===== src/rtl/audio_fifo_ctrl.sv =====
// audio_fifo_ctrl: 16-entry stereo sample FIFO controller around an external
// 16x8 dual-port SRAM. Port 1 of the SRAM is write-only and port 2 is read-only.
// The SRAM registers its read data, and that register serves as the output
// stage, so out_data is sram_o2 with no extra flop.
//
// Optional feature: define AUDIO_FIFO_CTRL_DROP_CNT_EN to add drop_cnt, a
// saturating count of cycles where an offered sample was refused.
//
// Ports
//   clk, rst_n            clock; asynchronous active-low reset
//   in_valid/in_data      upstream samples (even index = L, odd index = R)
//   in_ready              high while count < 16
//   out_valid/out_data    sample held in the SRAM read register
//   out_ch                0 = L, 1 = R (bit 0 of the read address)
//   out_ready             downstream accept
//   count, afull          occupancy not yet read, and count >= AFULL_THR
//   sram_*1               SRAM port 1 (write)
//   sram_*2, sram_o2      SRAM port 2 (read)
//   drop_cnt              refused-sample counter (optional)
module audio_fifo_ctrl #(
   parameter int unsigned AFULL_THR = 12
) (
   input  logic       clk,
   input  logic       rst_n,
   input  logic       in_valid,
   input  logic [7:0] in_data,
   output logic       in_ready,
   output logic       out_valid,
   output logic [7:0] out_data,
   output logic       out_ch,
   input  logic       out_ready,
   output logic [4:0] count,
   output logic       afull,
   output logic [3:0] sram_a1,
   output logic [7:0] sram_i1,
   output logic       sram_csb1,
   output logic       sram_web1,
   output logic       sram_oeb1,
   output logic [3:0] sram_a2,
   output logic       sram_csb2,
   output logic       sram_web2,
   output logic       sram_oeb2,
`ifdef AUDIO_FIFO_CTRL_DROP_CNT_EN
   output logic [7:0] drop_cnt,
`endif
   input  logic [7:0] sram_o2
);

   localparam int unsigned PTR_W = 4;
   localparam int unsigned CNT_W = 5;
   localparam int unsigned DEPTH = 16;

   logic [PTR_W-1:0] wr_ptr_q, wr_ptr_d;
   logic [PTR_W-1:0] rd_ptr_q, rd_ptr_d;
   logic [CNT_W-1:0] count_q, count_d;
   logic             out_valid_q, out_valid_d;
   logic             out_ch_q, out_ch_d;
   logic             afull_q, afull_d;
   logic             in_ready_q, in_ready_d;
   logic             wr_en_c;
   logic             rd_en_c;

   // Write/read qualification; rst_n keeps both SRAM ports idle during reset
   always_comb begin
      wr_en_c = rst_n & in_valid & in_ready_q;
      rd_en_c = rst_n & (count_q != '0) & (~out_valid_q | out_ready);
   end

   // Next-state for pointers, occupancy and output-stage flags
   always_comb begin
      wr_ptr_d    = wr_ptr_q;
      rd_ptr_d    = rd_ptr_q;
      count_d     = count_q;
      out_valid_d = out_valid_q;
      out_ch_d    = out_ch_q;

      if (wr_en_c) wr_ptr_d = wr_ptr_q + PTR_W'(1);
      if (rd_en_c) rd_ptr_d = rd_ptr_q + PTR_W'(1);

      case ({wr_en_c, rd_en_c})
         2'b10:   count_d = count_q + CNT_W'(1);
         2'b01:   count_d = count_q - CNT_W'(1);
         default: count_d = count_q;
      endcase

      // A consume and a new issue in the same cycle keep out_valid high
      if (rd_en_c) begin
         out_valid_d = 1'b1;
         out_ch_d    = rd_ptr_q[0];
      end else if (out_valid_q && out_ready) begin
         out_valid_d = 1'b0;
      end

      // Flags are computed from the next count so they track count exactly
      afull_d    = (count_d >= CNT_W'(AFULL_THR));
      in_ready_d = (count_d < CNT_W'(DEPTH));
   end

   // State register
   always_ff @(posedge clk or negedge rst_n) begin
      if (!rst_n) begin
         wr_ptr_q    <= '0;
         rd_ptr_q    <= '0;
         count_q     <= '0;
         out_valid_q <= 1'b0;
         out_ch_q    <= 1'b0;
         afull_q     <= 1'b0;
         in_ready_q  <= 1'b1;
      end else begin
         wr_ptr_q    <= wr_ptr_d;
         rd_ptr_q    <= rd_ptr_d;
         count_q     <= count_d;
         out_valid_q <= out_valid_d;
         out_ch_q    <= out_ch_d;
         afull_q     <= afull_d;
         in_ready_q  <= in_ready_d;
      end
   end

`ifdef AUDIO_FIFO_CTRL_DROP_CNT_EN
   logic [7:0] drop_cnt_q, drop_cnt_d;

   // Saturating count of refused offers
   always_comb begin
      drop_cnt_d = drop_cnt_q;
      if (in_valid && !in_ready_q && (drop_cnt_q != 8'hFF))
         drop_cnt_d = drop_cnt_q + 8'(1);
   end

   always_ff @(posedge clk or negedge rst_n) begin
      if (!rst_n) drop_cnt_q <= '0;
      else        drop_cnt_q <= drop_cnt_d;
   end

   assign drop_cnt = drop_cnt_q;
`endif

   // Status outputs
   assign in_ready  = in_ready_q;
   assign out_valid = out_valid_q;
   assign out_ch    = out_ch_q;
   assign count     = count_q;
   assign afull     = afull_q;
   assign out_data  = sram_o2;

   // SRAM port 1: write-only
   assign sram_a1   = wr_ptr_q;
   assign sram_i1   = in_data;
   assign sram_csb1 = ~wr_en_c;
   assign sram_web1 = ~wr_en_c;
   assign sram_oeb1 = 1'b1;

   // SRAM port 2: read-only
   assign sram_a2   = rd_ptr_q;
   assign sram_csb2 = ~rd_en_c;
   assign sram_oeb2 = ~rd_en_c;
   assign sram_web2 = 1'b1;

endmodule


===== config.mk =====
export PLATFORM = ihp-sg13g2
export DESIGN_NAME = audio_fifo_ctrl
export DESIGN_NICKNAME = d
export VERILOG_FILES = /design/src/rtl/audio_fifo_ctrl.sv
export SDC_FILE = /design/constraint.sdc
export NUM_CORES = 1
export LEC_CHECK = 0
export BUFFER_PORTS_ARGS = -buffer_cell sg13g2_buf_2
export CAP_MARGIN = 25
export CELL_PAD_IN_SITES_DETAIL_PLACEMENT = 0
export CELL_PAD_IN_SITES_GLOBAL_PLACEMENT = 2
export CORE_ASPECT_RATIO = 1.25
export CORE_MARGIN = 35
export CORE_UTILIZATION = 24
export CTS_CLUSTER_SIZE = 5
export DETAILED_ROUTE_END_ITERATION = 8
export PLACE_DENSITY_LB_ADDON = 0.1
export SETUP_SLACK_MARGIN = 0.5
export SLEW_MARGIN = 20
export SYNTH_ARGS = -nofsm -noshare
export SYNTH_HDL_FRONTEND = slang
export SYNTH_SLANG_ARGS = --single-unit

===== constraint.sdc =====
create_clock -name clk -period 1.04 [get_ports clk]
set_clock_uncertainty 0.1 [all_clocks]
set_input_delay 0.052 -clock clk [delete_from_list [all_inputs] [get_ports clk]]
set_output_delay 0.052 -clock clk [all_outputs]
set_load 0.005 [all_outputs]

* Word level (Yosys, flattened, before mapping)
Cells that the tools add are included.
** Cells by class
- Add/subtract/negate cells :: 4
- Magnitude comparators :: 2
- Eq/ne operators :: 2
- Mux-type cells :: 3
- Bitwise gates (word level) :: 8
- Reductions and logical operators :: 3
** Operator list (count)
- 5-bit case mux with 2 select lines :: 1
- 4-bit by 1-bit adder with 4-bit output, second input constant :: 2
- 5-bit by 1-bit adder with 5-bit output, second input constant :: 1
- 5-bit by 4-bit >= comparator with 1-bit output, second input constant :: 1
- 5-bit < comparator, second input constant :: 1
- 5-bit nonzero test :: 1
- 5-bit by 1-bit subtractor with 5-bit output, second input constant :: 1
- 1-bit bitwise AND :: 4
- 1-bit NOT :: 3
- 2-bit by 1-bit equality test with 1-bit output, second input constant :: 1
- 2-bit equality test, second input constant :: 1
- 1-bit 2-to-1 mux :: 2
- 2-bit nonzero test :: 1
- 1-bit logical AND :: 1
- 1-bit OR :: 1
** Word-level totals
- Bits in registers :: 17
- Input port bits :: 20
- Output and inout bits :: 39
- Word-level logic and storage cells :: 29

* Logic depth before layout (Yosys ltp)
Gate-level depths: netlist (run 1).
- Word-level depth :: 6
- Gate-level depth with buffers :: 6
- Gate-level depth less buffers :: 6

* Worst setup path before layout (run 1)
No wires, ideal clock.
- Path type :: register to register
- Start :: register count_q[0], in the netlist count[0]
- End :: register rd_ptr_q[3], in the netlist sram_a2[3]
- Setup time :: 122 ps
- Arrival :: 838 ps
- Data required time :: 818 ps
- Setup slack :: -20 ps
- Stages on the path, launching flop included :: 7
- Path buffers :: 2
- Clock period less this slack :: 1060 ps
- Path through :: dfrbpq_1 buf_4 nor2_1 a221oi_1 buf_2 nand4_1 xnor2_1
** On the way
- Word-level cells in the longest chain between the ends :: 3
** Ends and longest elaborated chain
- start, declared :: line 55 : logic [CNT_W-1:0] count_q, count_d;
- start signal, assigned :: line 112 : count_q <= count_d;
- 5-bit nonzero test :: line 66 : rd_en_c = rst_n & (count_q != '0) & (~out_valid_q | out_ready);
- 1-bit bitwise AND (2 in series) :: line 66
- end signal, assigned :: line 111 : rd_ptr_q <= rd_ptr_d;
- end, declared :: line 54 : logic [PTR_W-1:0] rd_ptr_q, rd_ptr_d;
Every way passes these cells.
A chain may end at the register's enable or synchronous reset.

* Worst setup path after layout (run 1)
- Start :: register out_valid_q, in the netlist out_valid
- End :: register rd_ptr_q[3], in the netlist sram_a2[3]
** On the way
- Word-level cells in the longest chain between the ends :: 3
** Ends and longest elaborated chain
- start, declared :: line 56 : logic out_valid_q, out_valid_d;
- start signal, assigned :: line 113 : out_valid_q <= out_valid_d;
- 1-bit NOT :: line 66
- 1-bit OR :: line 66
- 1-bit bitwise AND :: line 66
Every way passes these cells.

==> flow_summary.yaml, run 1 <==
clock_network:
  clk_pin_slew_ns: 0.04
  cts_buffer_depth: 2
  cts_root_buf: "buf_4"
  numClockSinks: 17
  clock_latency_ns: 0.19
  cts_tree: "built"
  htree_levels: 2
  numCtsBuffers: 5
route:
  drt_iter0_drc: 25
  wl_per_cell_um: 25.82
  first_pass_iters: 2
  viasPerCell: 5.140
  antenna_left: 0
  drt_wl_total_um: 4235
  num_vias: 843
  drcViolationCount: 0
worst_setup_path:
  cp-endpoint: "sram_a2[3]$_DFFE_PN0P_"
  rr_endpoint: "sram_a2[3]$_DFFE_PN0P_"
  critPathKind: "reg -> reg"
  worst_setup_path_start_kind: "flip-flop"
  reg2reg_depth: 6
  reg2reg_setup_slack_ns: -0.01
  critPathCaptureType: "flip-flop"
  worst-path-buf-inv: 3
  cpMostUsedCell: "buf_2"
  path_cells: "buf_2, a221oi_1, buf_2, buf_8, nand4_1, xnor2_1"
  worstPathArrival_ns: 1.02
  cp_data_required_time_ns: 1.01
  crit_family: "buffers and inverters"
  rr_startpoint: "out_valid$_DFFE_PN0P_"
  critPathMaxStageDelay_ns: 0.19
  cp-startpoint: "out_valid$_DFFE_PN0P_"
  worst-path-stages: 6
  cp_slowest_cell: "dfrbpq_2"
  cp_max_fo: 3
place:
  gp_congestion: 0.4785
  place_area_um2: 1889
  dp_hpwl_um: 3086
  io_buffers: 24
grt:
  grt_pass1_wl_um: 6206
  grt_max_degree: 9
  grt.overflow.total: 0
  grt_pass1_vias: 886
  antenna_found_initial: 0
  track_usage_pct: 2.465
timing:
  period_share_pct: 101.1
  fmax_mhz: 951.5
  setup_viol: 6
  slew_violations: 0
  timing.final.ws_setup_ns: -0.01094
  final.min_clock_period_ns: 1.051
  tns_ns: -0.04456
  timing.hold.ws_ns: -0.02826
  tightest_slew_ns: 0.2293
  rsz0062_at_grt: "true"
  finalHoldViolCount: 1
  drv_fanout: 0
  relSlewSlack_pct: 90.85
pwr:
  p_leak_nw: 276.3
  p_sw_mw: 0.8447
  seqPwrFrac_pct: 44.2
  p_clk_share_pct: 10.4
  cellPowerDensity_nw_per_um2: 1195
  ir_drop_mv: 6.340
  intPower_mw: 2.507
  switching_share_pct: 25.20
  report.power.total_mw: 3.352
  p_comb_share_pct: 45.4
floorplanning:
  num_rows: 24
  fp.dieW_um: 145.0
  dieArea_um2: 23740
  die_height_um: 163.7
  core_area_um2: 6793
  tap-cell-count: 0
  start_util_pct: 24.84
  ios: 59
synth:
  synthCells: 103
  syn_area_per_cell_um2: 16.38
  ys_warn_count: 1
  synth.distinct_cells: 29
  synth_area_um2: 1687
  yosysSeqAreaShare_pct: 49.36
  synth_seq_cells: 17
final_layout:
  final_common_cell: "buf_1"
  nets: 183
  fin_area_um2: 2805
  drive_above_1_share_pct: 50.00
  area_delta_synth_final_pct: 66.24
  antenna_cells: 0
  layout_common_cells: "buf_1, buf_8, buf_2"
hold_path:
  min_path_type: "in -> async"
job:
  maxCapViolCount: 0
status:
  violations: "hold timing, setup timing"
  outcome: "complete, but fails checks"
area by class of cell:
cell class	count	area, µm²
repair buffers	75	1107
clock inverters	3	16.33
fillers	423	3988
clock buffers	5	72.58
flip-flops and latches	17	860.0
inverters	6	50.80
tie cells	2	14.52
multi-input cells	56	684.0
power groups by stage:
stage	Combinational, mW	Sequential [mW]	Clock (mW)
2_1_floorplan	0.438	1.46	0
3_3_place_gp	0.797	1.45	0
3_5_place_dp	0.783	1.45	0
4_1_cts	1.34	1.46	0.367
5_1_grt	1.65	1.51	0.395
6_report	1.52	1.48	0.350
metrics by stage:
step / util (%) / instances / worst slack [ns]
floorplan: - / 104 / 0.03961
global placement: 27.80 / 124 / -0.02257
detailed placement: 27.80 / 124 / -0.01786
CTS: 38.25 / 158 / -0.02562
global route: 41.29 / 164 / -0.08940
finish: 41.29 / 164 / -0.01094
cell families (layout without fill, tap and decap cells):
logic type | after synthesis | after routing | synth area share (%)
flops | 17 | 17 | 49.36
buf+inv | 29 | 89 | 13.12
simple gates | 34 | 34 | 20.65
other cells | 1 | 2 | 0.4301
compound gates | 10 | 10 | 6.127
xor+xnor | 12 | 12 | 10.32
per-layer routing:
metal	vias to the layer above	routed length, µm	GRT usage (%)	share of wire (%)
Metal5	-	0	0	0
Metal3	8	1608	3.678	38
Metal2	377	2616	6.494	62
Metal1	458	-	-	-
Metal4	0	10	0.03809	0.24
cell usage after synthesis (all sizes together):
master,number,area share (%)
inv,6,2.3
nor4,3,2.6
nor3,3,2.0
a221oi,2,1.7
buf,23,11
or2,1,0.54
nand4,2,1.3
and4,3,2.6
a21oi,5,2.7
nand3,3,1.6
nand2,5,2.2
dfrbpq,17,49
xor2,3,2.6
nand3b,1,0.75
a22oi,1,0.64
tiehi,1,0.43
nor2b,3,1.8
o21ai,2,1.1
nand2b,1,0.54
nor2,6,2.6
xnor2,9,7.7
and2,1,0.65
and3,2,1.5
how the worst min path moves through the flow:
stage	endpoint	slack, ns	cells after the start
3_5_place_dp	out_data[2]	0.004	0
5_1_grt	sram_a1[0]$_DFFE_PN0P_	-0.03	1
3_3_place_gp	out_data[2]	0.004	0
4_1_cts	sram_a1[0]$_DFFE_PN0P_	-0.03	1
2_1_floorplan	afull$_DFF_PN0_	0.05	0
6_report	sram_a1[0]$_DFFE_PN0P_	-0.03	1
worst register-to-register path, stage by stage, from the launching register on:
cell      delay [ns]
dfrbpq_2        0.19
buf_2           0.07
a221oi_1        0.13
buf_2           0.13
buf_8           0.08
nand4_1         0.11
xnor2_1         0.12
sequential cells by signal, indices dropped and copies added (netlist names):
register   cells
count          5
sram_a1        4
sram_a2        4
afull          1
in_ready       1
out_ch         1
out_valid      1
timing repair:
| action | 4_1_cts | 5_1_grt |
|---|---|---|
| pin swaps | 11 | 8 |
| endpoints found under the hold margin | 1 | 1 |
| gates resized for setup | 54 | 19 |
| setup endpoints to repair | 38 | 38 |
| setup buffers | 26 | 6 |
No activity file was read; power rests on OpenSTA's default activity.
==> run 2, diff against run 1 <==
- CORE_UTILIZATION: 24 -> 26
- clock period: 1.04 -> 1 ns (I/O delays scaled with it)
==> flow_summary.yaml, run 2 (same netlist as run 1, synthesis figures left out) <==
route:
  wl_per_cell_um: 26.25
  drt_wl_total_um: 4332
  drt_iter0_drc: 41
  first_pass_iters: 3
  drcViolationCount: 0
  num_vias: 850
  viasPerCell: 5.152
  antenna_left: 0
worst_setup_path:
  reg2reg_depth: 6
  cp_slowest_cell: "dfrbpq_2"
  critPathMaxStageDelay_ns: 0.19
  worstPathArrival_ns: 1.05
  worst_setup_path_start_kind: "flip-flop"
  path_cells: "buf_1, a221oi_1, buf_2, buf_8, nand3_1, xnor2_1"
  cp_max_fo: 4
  critPathCaptureType: "flip-flop"
  cp_data_required_time_ns: 0.97
  critPathKind: "reg -> reg"
status:
  outcome: "complete, but fails checks"
  violations: "setup timing"
final_layout:
  fin_area_um2: 2631
  area_delta_synth_final_pct: 55.91
  final_common_cell: "buf_1"
  drive_above_1_share_pct: 47.27
  largest_reg_flops: 5
  final_cells: 165
  seq_area_um2: 858.2
  nets: 184
  fillers: 400
  layout_common_cells: "buf_1, buf_2, dfrbpq_2"
  multi_input_area_um2: 694.9
  antenna_cells: 0
grt:
  grt.overflow.total: 0
  grt_pass1_vias: 873
  track_usage_pct: 2.546
  antenna_found_initial: 0
  grt_max_degree: 9
  grt_pass1_wl_um: 6040
clock_network:
  htree_levels: 2
  ctsHoldBuffers: 0
  cts_tree: "built"
  cts_buffer_depth: 2
  cts_root_buf: "buf_4"
  numClockSinks: 17
  clock_latency_ns: 0.19
  clk_pin_slew_ns: 0.04
  numCtsBuffers: 5
timing:
  timing.final.ws_setup_ns: -0.08481
  period_share_pct: 108.5
  tns_ns: -0.5008
  final.min_clock_period_ns: 1.085
  drv_fanout: 0
  tightest_slew_ns: 0.1781
  fmax_mhz: 921.8
  finalHoldViolCount: 0
  rsz0062_at_grt: "true"
  relSlewSlack_pct: 92.90
  timing.hold.ws_ns: 0.000004170
  slew_violations: 0
  setup_viol: 13
pwr:
  cellPowerDensity_nw_per_um2: 1234
  ir_drop_mv: 10.20
  p_leak_nw: 245.7
hold_path:
  hold_depth: 0
  min_path_type: "in -> out"
floorplanning:
  dieArea_um2: 22740
  core_area_um2: 6260
  num_rows: 23
  ios: 59
  fp.dieW_um: 142.1
  start_util_pct: 26.96
  die_height_um: 160.1
  tap-cell-count: 0
place:
  dpl.cell_count: 130
  io_buffers: 24
  post-place-ws_ns: -0.1004
  place_area_um2: 1931
  dp_hpwl_um: 3209
  gp_congestion: 0.5064
job:
  maxCapViolCount: 0
run 2: cell types whose count changed in the layout (fill, tap and decap cells not counted), moves of 2 or more:
cell,previous run,this run
buf_2,19,23
buf_4,5,7
buf_8,23,13
buf_1,29,35
run 2: cell type report:
type / instances / area share, %
clock inverter: 3 / 0.6207
sequential: 17 / 32.62
tie: 2 / 0.5517
inverter: 6 / 1.517
timing repair buffer: 76 / 35.52
clock buffer: 5 / 2.759
multi-input combinational: 56 / 26.41
run 2: where the power goes:
| part | switching (mW) | internal (mW) | total [mW] |
|---|---|---|---|
| clock network | 0.178 | 0.193 | 0.371 |
| logic | 0.532 | 0.816 | 1.35 |
| registers | 0.154 | 1.37 | 1.53 |
run 2: metal layers:
layer / up-vias / wire length (µm) / global-route usage, %
Metal1: 460 / - / -
Metal2: 378 / 2456 / 6.174
Metal3: 12 / 1833 / 4.139
Metal4: 0 / 43 / 0.05824
Metal5: - / 0 / 0
run 2: per-stage QoR:
| step | power [mW] | util [%] |
|---|---|---|
| 2_1_floorplan | 1.970 | - |
| 3_3_place_gp | 2.351 | 30.84 |
| 3_5_place_dp | 2.359 | 30.84 |
| 4_1_cts | 3.117 | 38.49 |
| 5_1_grt | 3.437 | 42.03 |
| 6_report | 3.247 | 42.03 |
run 2: repair_timing:
item,CTS,global route
hold endpoints to repair,0,0
gates resized for setup,43,15
endpoints found under the setup margin,52,44
setup buffers,16,11
pin swaps,9,11
run 2: critical path, delay by kind of cell (launching register included):
family	cells	cell delay, ns
xor gates and xnor gates	1	0.10
AOI/OAI and AO/OA	1	0.19
and+or+nand+nor	1	0.08
buffers and inverters	3	0.30
DFF	1	0.19
run 2: worst paths after layout:
check | endpoint | slack (ns) | startpoint
hold / removal | out_data[2] | 0.000004 | sram_o2[2]
min in group asynchronous | sram_a1[2]$_DFFE_PN0P_ | 0.08 | rst_n
hold reg to reg | sram_a2[2]$_DFFE_PN0P_ | 0.19 | sram_a2[2]$_DFFE_PN0P_
max in group asynchronous | sram_a2[1]$_DFFE_PN0P_ | 0.52 | rst_n
setup reg to reg | sram_a2[2]$_DFFE_PN0P_ | -0.08 | out_valid$_DFFE_PN0P_
setup / recovery | sram_a2[2]$_DFFE_PN0P_ | -0.08 | out_valid$_DFFE_PN0P_
==> run 3, diff against run 2 <==
- PLACE_DENSITY: not set -> 0.9
- PLACE_DENSITY_LB_ADDON: 0.1 -> not set
==> flow_summary.yaml, run 3 (same netlist as run 1, synthesis figures left out) <==
status:
  outcome: "complete, but fails checks"
  violations: "setup timing"
clock_network:
  ctsHoldBuffers: 0
  clock_latency_ns: 0.19
  numClockSinks: 17
  clk_pin_slew_ns: 0.04
  htree_levels: 2
  cts_buffer_depth: 2
  numCtsBuffers: 5
  cts_root_buf: "buf_4"
  cts_tree: "built"
final_layout:
  nets: 177
  drive_above_1_share_pct: 49.37
  antenna_cells: 0
  area_delta_synth_final_pct: 56.34
  layout_common_cells: "buf_1, buf_8, buf_2"
  largest_reg_flops: 5
  final_common_cell: "buf_1"
worst_setup_path:
  critPathKind: "reg -> reg"
  cp_max_fo: 3
  cp-startpoint: "count[4]$_DFF_PN0_"
  reg2reg_setup_slack_ns: -0.09
  worstPathArrival_ns: 1.06
  worst_setup_path_start_kind: "flip-flop"
  critPathCaptureType: "flip-flop"
  rr_startpoint: "count[4]$_DFF_PN0_"
  rr_endpoint: "sram_a2[3]$_DFFE_PN0P_"
  cp_data_required_time_ns: 0.97
  reg2reg_depth: 6
floorplanning:
  ios: 59
  num_rows: 23
  start_util_pct: 26.96
  dieArea_um2: 22740
  tap-cell-count: 0
  fp.dieW_um: 142.1
  die_height_um: 160.1
  core_area_um2: 6260
hold_path:
  hold_depth: 0
  hold_end: "out_data[7]"
  min_from: "sram_o2[7]"
  min_path_type: "in -> out"
route:
  first_pass_iters: 4
  num_vias: 829
  drcViolationCount: 0
  drt_wl_total_um: 4213
  viasPerCell: 5.247
  wl_per_cell_um: 26.66
  antenna_left: 0
  drt_iter0_drc: 62
timing:
  relSlewSlack_pct: 91.84
  finalHoldViolCount: 0
  period_share_pct: 108.9
  tightest_slew_ns: 0.2045
  slew_violations: 0
  final.min_clock_period_ns: 1.089
  setup_viol: 10
  fmax_mhz: 918.6
  drv_fanout: 0
  rsz0062_at_grt: "true"
  timing.final.ws_setup_ns: -0.08857
  timing.hold.ws_ns: 0.000004202
pwr:
  ir_drop_mv: 3.974
  report.power.total_mw: 3.454
  cellPowerDensity_nw_per_um2: 1309
  p_leak_nw: 250.9
place:
  io_buffers: 24
  gp_congestion: 0.5182
  dp_hpwl_um: 2999
grt:
  grt_pass1_wl_um: 5889
  grt.overflow.total: 0
  track_usage_pct: 2.446
  grt_pass1_vias: 844
  grt_max_degree: 9
  antenna_found_initial: 0
job:
  maxCapViolCount: 0
run 3: cell count changes in the layout (fill, tap and decap cells not counted), moves of 2 or more:
cell,change
buf_1,-10
buf_8,+10
buf_2,-3
buf_16,-2
buf_4,-2
run 3: what timing repair did:
action	CTS	global route
setup buffers	17	8
endpoints found under the setup margin	47	38
gates resized for setup	50	15
pin swaps	13	13
run 3: worst max path at each step:
stage / to / slack [ns] / cells after the start
after global routing: sram_a2[3]$_DFFE_PN0P_ / -0.14 / 6
after detailed placement: afull$_DFF_PN0_ / -0.05 / 5
final: sram_a2[3]$_DFFE_PN0P_ / -0.09 / 6
after floorplan: count[4]$_DFF_PN0_ / -0.0004 / 6
after CTS: sram_a2[3]$_DFFE_PN0P_ / -0.03 / 6
after global placement: afull$_DFF_PN0_ / -0.03 / 5
run 3: cell type report:
type / instances / area, µm²
Clock buffer: 5 / 72.58
Clock inverter: 3 / 16.33
Fill cell: 379 / 3622
Inverter: 6 / 50.80
Multi-Input combinational cell: 56 / 676.8
Sequential cell: 17 / 856.4
Tie cell: 2 / 14.52
Timing Repair Buffer: 69 / 950.7
run 3: per-layer routing:
layer / track usage, % / routed length, µm / up-vias
Metal1: - / - / 449
Metal3: 4.013 / 1806 / 13
Metal2: 5.863 / 2368 / 367
Metal5: 0 / 0 / -
Metal4: 0.07765 / 38 / 0
run 3: critical path, cell delays in order (launching register included):
cell and delay, ns:
dfrbpq_2 0.21, nor3_2 0.04, a221oi_1 0.15, buf_2 0.13, buf_8 0.08, nand4_1 0.13, xnor2_1 0.13
run 3: report_power, final:
part           internal, mW  switching (mW)
Sequential             1.37           0.157
Combinational         0.997           0.566
Clock                 0.192           0.167
Total                  2.56           0.890
run 3: per-stage QoR:
stage / setup TNS, ns / util (%) / setup slack, ns / cells / instance area, µm²
global route: -0.9970 / 42.14 / -0.1410 / 158 / 2638
global placement: -0.02970 / 30.29 / -0.02970 / 125 / 1896
floorplan: -0.0007900 / - / -0.0003950 / 104 / 1729
CTS: -0.1822 / 38.78 / -0.02873 / 150 / 2428
detailed placement: -0.1004 / 30.29 / -0.04778 / 125 / 1896
finish: -0.3254 / 42.14 / -0.08857 / 158 / 2638
